==> src/rtl/rob_ctrl.sv <==
`default_nettype none
// ============================================================================
// Module   : rob_ctrl
// Brief    : Reorder-buffer controller. It tracks allocate, complete, retire
//            and flush for ROB_DEPTH in-order entries. Head and tail pointers
//            carry a wrap bit so that the full and empty states are distinct.
// Option   : ROB_PERF_CNT_EN adds a 32-bit committed-instruction counter.
// Revision : 1.0 - initial release
// ============================================================================
module rob_ctrl #(
  parameter int ROB_DEPTH = 16,
  parameter int ROB       = $clog2(ROB_DEPTH)
) (
  input  logic           clk,
  input  logic           reset_,
  input  logic           alloc_req,
  output logic           alloc_ack,
  output logic [ROB-1:0] alloc_id,
  input  logic           done_valid,
  input  logic [ROB-1:0] done_id,
  input  logic           done_exc,
  output logic           commit_valid,
  output logic [ROB-1:0] commit_id,
  output logic           commit_exc,
  input  logic           commit_ready,
  input  logic           flush_req,
  output logic           flush,
  output logic           full,
  output logic           empty,
  output logic [ROB:0]   count
`ifdef ROB_PERF_CNT_EN
  ,
  output logic [31:0]    perf_commit_cnt
`endif
);

  localparam logic [ROB:0] c_PTR_ONE = {{ROB{1'b0}}, 1'b1};

  typedef enum logic [0:0] {
    ST_RUN   = 1'b0,
    ST_FLUSH = 1'b1
  } state_t;

  state_t               r_state;
  state_t               w_state_nxt;
  logic [ROB:0]         r_head;
  logic [ROB:0]         r_tail;
  logic [ROB_DEPTH-1:0] r_done;
  logic [ROB_DEPTH-1:0] r_exc;

  logic [ROB-1:0]       w_head_idx;
  logic [ROB-1:0]       w_tail_idx;
  logic [ROB-1:0]       w_done_off;
  logic [ROB:0]         w_count;
  logic                 w_full;
  logic                 w_empty;
  logic                 w_head_rdy;
  logic                 w_done_ok;
  logic                 w_commit_fire;

  assign w_head_idx = r_head[ROB-1:0];
  assign w_tail_idx = r_tail[ROB-1:0];
  assign w_count    = r_tail - r_head;
  assign w_empty    = (r_head == r_tail);
  assign w_full     = (w_head_idx == w_tail_idx) && (r_head[ROB] != r_tail[ROB]);
  assign w_head_rdy = ~w_empty & r_done[w_head_idx];

  // A completion is only meaningful for an occupied slot: its distance from
  // the head must be below the current occupancy. This also covers full.
  assign w_done_off = done_id - w_head_idx;
  assign w_done_ok  = done_valid && (r_state == ST_RUN) &&
                      ({1'b0, w_done_off} < w_count);

  assign w_commit_fire = commit_valid & commit_ready;

  assign alloc_id   = w_tail_idx;
  assign commit_id  = w_head_idx;
  assign commit_exc = r_exc[w_head_idx];
  assign full       = w_full;
  assign empty      = w_empty;
  assign count      = w_count;

  // State register.
  always_ff @(posedge clk or posedge reset_) begin
    if (reset_) begin
      r_state <= ST_RUN;
    end else begin
      r_state <= w_state_nxt;
    end
  end

  // Next state and handshake outputs. FLUSH always lasts exactly one cycle,
  // so any flush_req seen while flushing is absorbed.
  always_comb begin
    w_state_nxt  = r_state;
    alloc_ack    = 1'b0;
    commit_valid = 1'b0;
    flush        = 1'b0;
    case (r_state)
      ST_RUN: begin
        alloc_ack    = alloc_req & ~w_full & ~flush_req;
        commit_valid = w_head_rdy;
        if (flush_req || (w_head_rdy && commit_ready && r_exc[w_head_idx])) begin
          w_state_nxt = ST_FLUSH;
        end
      end
      ST_FLUSH: begin
        flush       = 1'b1;
        w_state_nxt = ST_RUN;
      end
      default: begin
        w_state_nxt = ST_RUN;
      end
    endcase
  end

  // Head and tail pointers. The edge that leaves FLUSH empties the buffer.
  always_ff @(posedge clk or posedge reset_) begin
    if (reset_) begin
      r_head <= '0;
      r_tail <= '0;
    end else if (r_state == ST_FLUSH) begin
      r_head <= '0;
      r_tail <= '0;
    end else begin
      if (alloc_ack) begin
        r_tail <= r_tail + c_PTR_ONE;
      end
      if (w_commit_fire) begin
        r_head <= r_head + c_PTR_ONE;
      end
    end
  end

  // Per-entry completion and exception flags. A fresh allocation clears its
  // slot. A live done cannot target the tail slot, so the two never collide.
  always_ff @(posedge clk or posedge reset_) begin
    if (reset_) begin
      r_done <= '0;
      r_exc  <= '0;
    end else if (r_state == ST_FLUSH) begin
      r_done <= '0;
      r_exc  <= '0;
    end else begin
      if (alloc_ack) begin
        r_done[w_tail_idx] <= 1'b0;
        r_exc[w_tail_idx]  <= 1'b0;
      end
      if (w_done_ok) begin
        r_done[done_id] <= 1'b1;
        r_exc[done_id]  <= done_exc;
      end
    end
  end

`ifdef ROB_PERF_CNT_EN
  // Committed-instruction counter. It wraps naturally at 2^32.
  always_ff @(posedge clk or posedge reset_) begin
    if (reset_) begin
      perf_commit_cnt <= '0;
    end else if (w_commit_fire) begin
      perf_commit_cnt <= perf_commit_cnt + 32'd1;
    end
  end
`else
`endif

endmodule
`default_nettype wire

==> config.mk <==
export PLATFORM = asap7
export DESIGN_NAME = rob_ctrl
export DESIGN_NICKNAME = d
export VERILOG_FILES = /design/src/rtl/rob_ctrl.sv
export SDC_FILE = /design/constraint.sdc
export NUM_CORES = 1
export LEC_CHECK = 0
export BUFFER_PORTS_ARGS = -buffer_cell BUFx2_ASAP7_75t_R
export CELL_PAD_IN_SITES_DETAIL_PLACEMENT = 1
export CELL_PAD_IN_SITES_GLOBAL_PLACEMENT = 2
export CORE_AREA = 1 1 13.7 10.8
export CORNER = WC
export DETAILED_ROUTE_END_ITERATION = 10
export DIE_AREA = 0 0 14.7 11.8
export PLACE_DENSITY = 0.88
export SYNTH_ARGS = -nofsm -noshare
export SYNTH_HDL_FRONTEND = slang
export SYNTH_SLANG_ARGS = --single-unit
==> constraint.sdc <==
# times in ps, capacitances in fF
create_clock -name clk -period 880 [get_ports clk]
set_input_delay 88 -clock clk [delete_from_list [all_inputs] [get_ports clk]]
set_output_delay 88 -clock clk [all_outputs]
set_load 1 [all_outputs]
==> results of run 1 <==
-- sequential cells by signal, summed over array words and instances, names as in the netlist --
name,cells
r_done,16
r_state,1
r_exc,16
r_head,5
r_tail,5
-- power groups by stage --
stage | logic [mW] | registers, mW | clock network [mW]
global placement | 0.0174 | 0.0283 | 0
CTS | 0.0175 | 0.0275 | 0.0249
detailed placement | 0.0175 | 0.0283 | 0
finish | 0.0176 | 0.0275 | 0.0246
floorplan | 0.0156 | 0.0280 | 0
global route | 0.0185 | 0.0276 | 0.0266
-- worst max-delay path by stage --
stage	end	startpoint	slack [ps]
final	r_done[0]$_DFF_PP0_	r_tail[0]$_DFFE_PP0P_	101
after global routing	r_done[7]$_DFF_PP0_	r_head[0]$_DFFE_PP0P_	69
after CTS	r_done[7]$_DFF_PP0_	r_tail[0]$_DFFE_PP0P_	108
after detailed placement	r_done[2]$_DFF_PP0_	r_tail[0]$_DFFE_PP0P_	110
after global placement	r_done[0]$_DFF_PP0_	r_tail[0]$_DFFE_PP0P_	132
after floorplan	r_done[8]$_DFF_PP0_	r_head[1]$_DFFE_PP0P_	178
-- kinds of logic (layout without fill, tap and decap cells) --
kind of cell	count (synthesis)	after routing	share of synthesized area [%]
buf+inv	65	76	9.93
compound gates	99	99	26.5
other cells	1	43	0.0906
xor+xnor	17	17	5.70
fa+ha+maj	6	6	1.93
simple gates	114	114	22.1
flops	43	43	33.7
-- Yosys cell counts (13+ instances only) --
cell / number
AND2x2: 25
AND3x1: 17
AO21x1: 17
AOI21x1: 24
BUFx2: 19
DFFASRHQNx1: 43
INVx1: 28
NAND2x1: 15
NOR2x1: 19
OA211x2: 13
OA21x2: 21
OA221x2: 16
-- final cells by class --
type | instances | area (µm²) | area share [%]
Clock buffer | 5 | 0.510 | 0.975
Clock inverter | 2 | 0.160 | 0.306
Inverter | 30 | 1.36 | 2.59
Multi-Input combinational cell | 236 | 27.2 | 51.9
Sequential cell | 43 | 16.3 | 31.2
Tap cell | 72 | 2.10 | 4.01
Tie cell | 43 | 1.88 | 3.59
Timing Repair Buffer | 39 | 2.86 | 5.46
-- metal layers --
metal	part of all wire, %	track usage (%)	routed length, µm	vias to the layer above
M7	0	0	0	-
M6	0	0	0	0
M5	1.5	1.27	17	0
M4	9.0	1.94	104	27
M3	45	15.5	517	182
M2	45	22.1	515	2008
M1	-	-	-	1241
==> impl_metrics.tcl, run 1 <==
set metrics [dict create \
    status "complete, no violations" \
    critPathLaunchType "register" \
    synth.area.top_cells "DFFASRHQNx1, OA221x2, AOI21x1" \
    crit_cells 10 \
    path_clk_slew_ps 38 \
    htreeDepth 2 \
    core_um2 123 \
    hp-class "in -> async" \
    ctsHoldBuffers 0 \
    via_per_inst 7.36 \
    ys_warn_count 1 \
    clockPowerShare_pct 35.3 \
    area_delta_synth_final_pct 8.33 \
    grt_max_degree 48 \
    cp.arrival_ps 838 \
    critical_path.top_delay_family "compound AO/OA/AOI/OAI gates" \
    drive_gt1_share_pct 41.2 \
    vdd_drop_max_v 0.000520 \
    ys_seq_area_share_pct 33.7 \
    nFillCells 769 \
    max-cap-violations 0 \
    r2r_start "r_tail[0]$_DFFE_PP0P_" \
    post-route-period-util_pct 88.5 \
    utilization_pct 42.6 \
    p_comb_share_pct 25.2 \
    ant_nets 0 \
    cts-root-buf "BUFx4" \
    clk_path_buf_depth 2 \
    r2r-end "r_done[0]$_DFF_PP0_" \
    cp_common_cell "AO21x1" \
    setup_tns_ps 0 \
    fin_crit_ps 779 \
    p_per_area_mw_per_mm2 1330 \
    yosysTopAreaCellShare_pct 33.7 \
    synthFlopType "DFFASRHQNx1" \
    crit_chain "AND2x2, FAx1, OAI22x1, AO221x1, OAI21x1, AO21x1, AO21x1, BUFx2, AND3x1, OA21x2" \
    vias 3458 \
    yosysTopAreaCell "DFFASRHQNx1" \
    dp_hpwl_um 877 \
    cts_setup_buffers 0 \
    grt_usage_pct 8.33 \
    cts-buffers-inserted 5 \
    grt_pass1_wl_mm 1.77 \
    post_drt_wl_per_cell_um 2.46 \
    nets 411 \
    relSlewSlack_pct 33.9 \
    dieArea_um2 173 \
    reg2reg_depth 10 \
    r2r_slack_ps 101 \
    max_clock_freq_ghz 1.28 \
    cts_sinks 43 \
    syn_avg_cell_area_um2 0.140 \
    cts.repair.resized 0 \
    fin_skew_ps 5.21 \
    intPower_mw 0.0416 \
    p_total_mw 0.0697 \
    p_leak_nw 632 \
    first_pass_iters 4 \
    slew_violations 0 \
    whs_ps 24.6 \
    dp.cells 463 \
    setup_slack_ps 101 \
    place.port_buffers 29 \
    worstSkewPairLatency_ps 85 \
    synth-seq-cells 43 \
    die_h_um 11.8 \
    crit_type "reg -> reg" \
    postPlaceCellArea_um2 51.7 \
    crit_fanout 13 \
    critPathMaxStageDelay_ps 147 \
    netlist_instances 345 \
    synthArstFlopShare_pct 100 \
    design_area_um2 52.3 \
    drtIter0Drc 133 \
    rsz0062_at_grt "false" \
    power.net_switching_mw 0.0275 \
    ios 30 \
    worst_ep_required_time_ps 939 \
    die_w_um 14.7 \
    dp_slack_ps 110 \
    overflow 0 \
    cts_tree "built" \
    route.detailed.drc 0 \
    hold_viol 0 \
    ys_types 37 \
    gp_congestion 0.586 \
    start_util_pct 39.3 \
    stdcell_count 470 \
    setup-violations-final 0 \
    grt_pass1_vias 3167 \
    switching_share_pct 39.4 \
    pwr-share-seq_pct 39.5 \
    cp_slowest_cell "FAx1" \
    tightest_slew_ps 211 \
    worst-path-buf-inv 1 \
    final_cell_mix "DFFASRHQNx1, TIEHIx1, BUFx2, INVx1, AND2x2" \
    num_rows 36 \
    antenna_cells 0 \
    end_kind "register" \
    synth_area_um2 48.3 \
    wirelength_mm 1.15 \
]
(Power assumes the default switching activity.)
==> run 2, diff against run 1 <==
--- a/config.mk
+++ b/config.mk
@@ -6,13 +6,14 @@
 export NUM_CORES = 1
 export LEC_CHECK = 0
 export BUFFER_PORTS_ARGS = -buffer_cell BUFx2_ASAP7_75t_R
+export CAP_MARGIN = 15
 export CELL_PAD_IN_SITES_DETAIL_PLACEMENT = 1
 export CELL_PAD_IN_SITES_GLOBAL_PLACEMENT = 2
 export CORE_AREA = 1 1 13.7 10.8
 export CORNER = WC
 export DETAILED_ROUTE_END_ITERATION = 10
 export DIE_AREA = 0 0 14.7 11.8
-export PLACE_DENSITY = 0.88
+export PLACE_DENSITY = 0.86
 export SYNTH_ARGS = -nofsm -noshare
 export SYNTH_HDL_FRONTEND = slang
 export SYNTH_SLANG_ARGS = --single-unit
==> impl_metrics.tcl, run 2 (same netlist as run 1, synthesis figures left out) <==
set metrics [dict create \
    status "complete, no violations" \
    vias 3445 \
    ant_nets 0 \
    first_pass_iters 3 \
    post_drt_wl_per_cell_um 2.49 \
    dp_slack_ps 117 \
    grt_pass1_vias 3147 \
    crit_type "reg -> reg" \
    ctsHoldBuffers 0 \
    hold_viol 0 \
    final_cell_mix "DFFASRHQNx1, TIEHIx1, BUFx2, INVx1, AND2x2" \
    grt_max_degree 34 \
    drtIter0Drc 162 \
    m4_usage_pct 2.08 \
    cts_sinks 43 \
    die_h_um 11.8 \
    cts-buffers-inserted 5 \
    max_clock_freq_ghz 1.30 \
    cts-root-buf "BUFx4" \
    worst_ep_required_time_ps 939 \
    place.port_buffers 29 \
    tightest_slew_ps 216 \
    cp.arrival_ps 830 \
    critPathLaunchType "register" \
    antenna_cells 0 \
    rsz0062_at_grt "false" \
    worstSkewPairLatency_ps 85 \
    ios 30 \
    use_m2_pct 22.1 \
    wirelength_mm 1.17 \
    htreeDepth 2 \
    setup_slack_ps 109 \
    setup-violations-final 0 \
    dieArea_um2 173 \
    clk_path_buf_depth 2 \
    p_per_area_mw_per_mm2 1410 \
    cts.repair.resized 0 \
    cts_setup_buffers 0 \
    reg_top3 "r_done (16), r_exc (16)" \
    dp_hpwl_um 887 \
    post-route-period-util_pct 87.6 \
    whs_ps 24.3 \
    die_w_um 14.7 \
    grt_pass1_wl_mm 1.79 \
    drive_gt1_share_pct 41.2 \
    setup_tns_ps 0 \
    crit_fanout 12 \
    fin_skew_ps 6.22 \
    gr-usage-m3_pct 16.0 \
    vdd_drop_max_v 0.000490 \
    core_um2 123 \
    p_leak_nw 634 \
    end_kind "register" \
    nets 410 \
    relSlewSlack_pct 32.5 \
    busiest_layer "M2" \
    hp-class "in -> async" \
    start_util_pct 39.3 \
    grt_usage_pct 8.41 \
    overflow 0 \
    cts_tree "built" \
    via_per_inst 7.33 \
    path_clk_slew_ps 43 \
    num_rows 36 \
    fin_crit_ps 771 \
    design_area_um2 52.4 \
    slew_violations 0 \
    p_total_mw 0.0737 \
    gp_congestion 0.572 \
    route.detailed.drc 0 \
    max-cap-violations 0 \
    area_delta_synth_final_pct 8.57 \
    postPlaceCellArea_um2 51.6 \
]
==> run 2: metrics by stage <==
step	std cells	utilization, %
global placement	462	42.0
CTS	470	42.7
global route	470	42.7
detailed placement	462	42.0
floorplan	387	-
finish	470	42.7
==> run 2: layer usage <==
metal | wire length [µm] | vias up
M1 | - | 1237
M5 | 13 | 0
M3 | 539 | 183
M2 | 520 | 2005
M7 | 0 | -
M4 | 97 | 20
M6 | 0 | 0
==> run 2: path summary, 6_finish.rpt <==
check | startpoint | slack, ps | cells past startpoint | endpoint
setup / recovery | r_tail[0]$_DFFE_PP0P_ | 109 | 10 | r_done[0]$_DFF_PP0_
hold / removal | reset_ | 24 | 2 | r_tail[3]$_DFFE_PP0P_
setup reg to reg | r_tail[0]$_DFFE_PP0P_ | 109 | 10 | r_done[0]$_DFF_PP0_
hold reg to reg | r_done[13]$_DFF_PP0_ | 115 | 2 | r_done[13]$_DFF_PP0_
max in group asynchronous | reset_ | 686 | 3 | r_head[3]$_DFFE_PP0P_
min in group clk | flush_req | 55 | 3 | r_state$_DFF_PP0_
==> run 2: power by group <==
part / total [mW] / internal (mW) / leakage, nW / switching, mW
clock network: 0.0286 / 0.0121 / 14.7 / 0.0165
logic: 0.0173 / 0.00628 / 540 / 0.0105
registers: 0.0278 / 0.0264 / 78.5 / 0.00136
total: 0.0737 / 0.0448 / 634 / 0.0283
==> run 2: area by class of cell <==
class / count / area (µm²)
clock buffer: 6 / 0.685
fill: 768 / 70.4
timing repair buffer: 38 / 2.77
tap: 72 / 2.10
multi-input combinational: 236 / 27.2
tie: 43 / 1.88
clock inverter: 2 / 0.190
sequential: 43 / 16.3
inverter: 30 / 1.36
==> run 2: worst max-delay path, stage by stage, from the launching register on <==
cell and delay, ps:
DFFASRHQNx1 127, AND2x2 57, FAx1 144, OAI22x1 49, AO221x1 59, OAI21x1 15, AO21x1 33, AO21x1 94
BUFx2 77, AND3x1 51, OA21x2 36
==> run 3, diff against run 2 <==
--- a/config.mk
+++ b/config.mk
@@ -14,6 +14,7 @@
 export DETAILED_ROUTE_END_ITERATION = 10
 export DIE_AREA = 0 0 14.7 11.8
 export PLACE_DENSITY = 0.86
+export REMOVE_ABC_BUFFERS = 1
 export SYNTH_ARGS = -nofsm -noshare
 export SYNTH_HDL_FRONTEND = slang
 export SYNTH_SLANG_ARGS = --single-unit
==> impl_metrics.tcl, run 3 (same netlist as run 1, synthesis figures left out) <==
set metrics [dict create \
    ctsHoldBuffers 0 \
    p_leak_nw 632 \
    htreeDepth 2 \
    p_per_area_mw_per_mm2 1360 \
    grt_max_degree 48 \
    reg_top3 "r_done (16), r_exc (16)" \
    vdd_drop_max_v 0.000581 \
    place.port_buffers 29 \
    clk_path_buf_depth 2 \
    busiest_layer "M2" \
    utilization_pct 42.7 \
    max_clock_freq_ghz 1.30 \
    num_rows 36 \
    critPathLaunchType "register" \
    wirelength_mm 1.19 \
    cp.arrival_ps 829 \
    core_um2 123 \
    hold_viol 0 \
    whs_ps 7.56 \
    status "complete, no violations" \
    drtIter0Drc 108 \
    m4_usage_pct 2.24 \
    post-route-period-util_pct 87.6 \
    tightest_slew_ps 247 \
    worstSkewPairLatency_ps 86 \
    final_cell_mix "DFFASRHQNx1, TIEHIx1, BUFx2, INVx1, AND2x2" \
    dp_hpwl_um 895 \
    path_clk_slew_ps 43 \
    crit_type "reg -> reg" \
    ant_nets 0 \
    max-cap-violations 0 \
    cts_sinks 43 \
    cts.repair.resized 0 \
    cts-buffers-inserted 5 \
    overflow 0 \
    grt_pass1_wl_mm 1.83 \
    die_w_um 14.7 \
    post_drt_wl_per_cell_um 2.54 \
    drive_gt1_share_pct 41.4 \
    cts-root-buf "BUFx4" \
    die_h_um 11.8 \
    slew_violations 0 \
    grt_pass1_vias 3167 \
    grt_usage_pct 8.60 \
    vias 3530 \
    nFillCells 776 \
    hp-class "in -> async" \
    postPlaceCellArea_um2 51.7 \
    fin_crit_ps 771 \
    cts_setup_buffers 0 \
    via_per_inst 7.49 \
    nets 411 \
    dieArea_um2 173 \
    rsz0062_at_grt "false" \
    relSlewSlack_pct 22.7 \
    end_kind "register" \
    worst_ep_required_time_ps 938 \
    setup-violations-final 0 \
    design_area_um2 52.4 \
    first_pass_iters 3 \
    gp_congestion 0.574 \
    fin_skew_ps 6.43 \
    start_util_pct 39.3 \
    use_m2_pct 23.4 \
    cts_tree "built" \
    p_total_mw 0.0715 \
    ios 30 \
    antenna_cells 0 \
    gr-usage-m3_pct 15.4 \
    route.detailed.drc 0 \
    area_delta_synth_final_pct 8.48 \
    crit_fanout 13 \
]
run 3: cell count changes in the layout (fill, tap and decap cells not counted), sizes merged:
| cell | change |
|---|---|
| INV | +1 |
run 3: final cells by class:
cell class	instances	area (µm²)	share of cell area, %
Multi-Input combinational cell	236	27.2	51.8
Sequential cell	43	16.3	31.1
Timing Repair Buffer	39	2.86	5.45
Tap cell	72	2.10	4.01
Tie cell	43	1.88	3.59
Inverter	30	1.36	2.59
Clock buffer	5	0.510	0.974
Clock inverter	3	0.233	0.445
run 3: path summary, 6_finish.rpt:
check                                            from                     to  slack, ps  depth (start not counted)
min in group clk                            flush_req      r_state$_DFF_PP0_         50                          3
worst min-delay path                           reset_  r_head[4]$_DFFE_PP0P_          8                          2
worst max register to register  r_head[1]$_DFFE_PP0P_    r_exc[14]$_DFF_PP0_        109                         10
worst min register to register    r_done[9]$_DFF_PP0_    r_done[9]$_DFF_PP0_        116                          2
worst max-delay path            r_head[1]$_DFFE_PP0P_    r_exc[14]$_DFF_PP0_        109                         10
max in group asynchronous                      reset_    r_exc[14]$_DFF_PP0_        700                          3
run 3: power by group:
| group | leakage (nW) | internal [mW] | total [mW] | switching, mW |
|---|---|---|---|---|
| Combinational | 542 | 0.00643 | 0.0179 | 0.0110 |
| Clock | 11.8 | 0.00931 | 0.0263 | 0.0170 |
| Sequential | 78.5 | 0.0263 | 0.0273 | 0.000832 |
| Total | 632 | 0.0421 | 0.0715 | 0.0287 |
run 3: metrics by stage:
step / cells / worst slack (ps) / TNS [ps]
floorplan: 352 / -60.5 / -1874
global placement: 463 / 133 / 0
detailed placement: 463 / 122 / 0
CTS: 471 / 116 / 0
global route: 471 / 76.2 / 0
finish: 471 / 109 / 0
run 3: per-layer routing:
layer,routed length [µm],share of wire [%],vias up
M5,15,1.3,0
M1,-,-,1240
M2,525,44,2062
M4,118,9.9,21
M6,0,0,0
M7,0,0,-
M3,534,45,207
run 3: critical path, stage by stage, from the launching register on:
cell	delay, ps
DFFASRHQNx1	98
BUFx2	71
FAx1	153
OAI22x1	45
AO221x1	59
OAI21x1	14
AO21x1	32
AO21x1	97
BUFx2	75
AND4x2	61
OA221x2	33
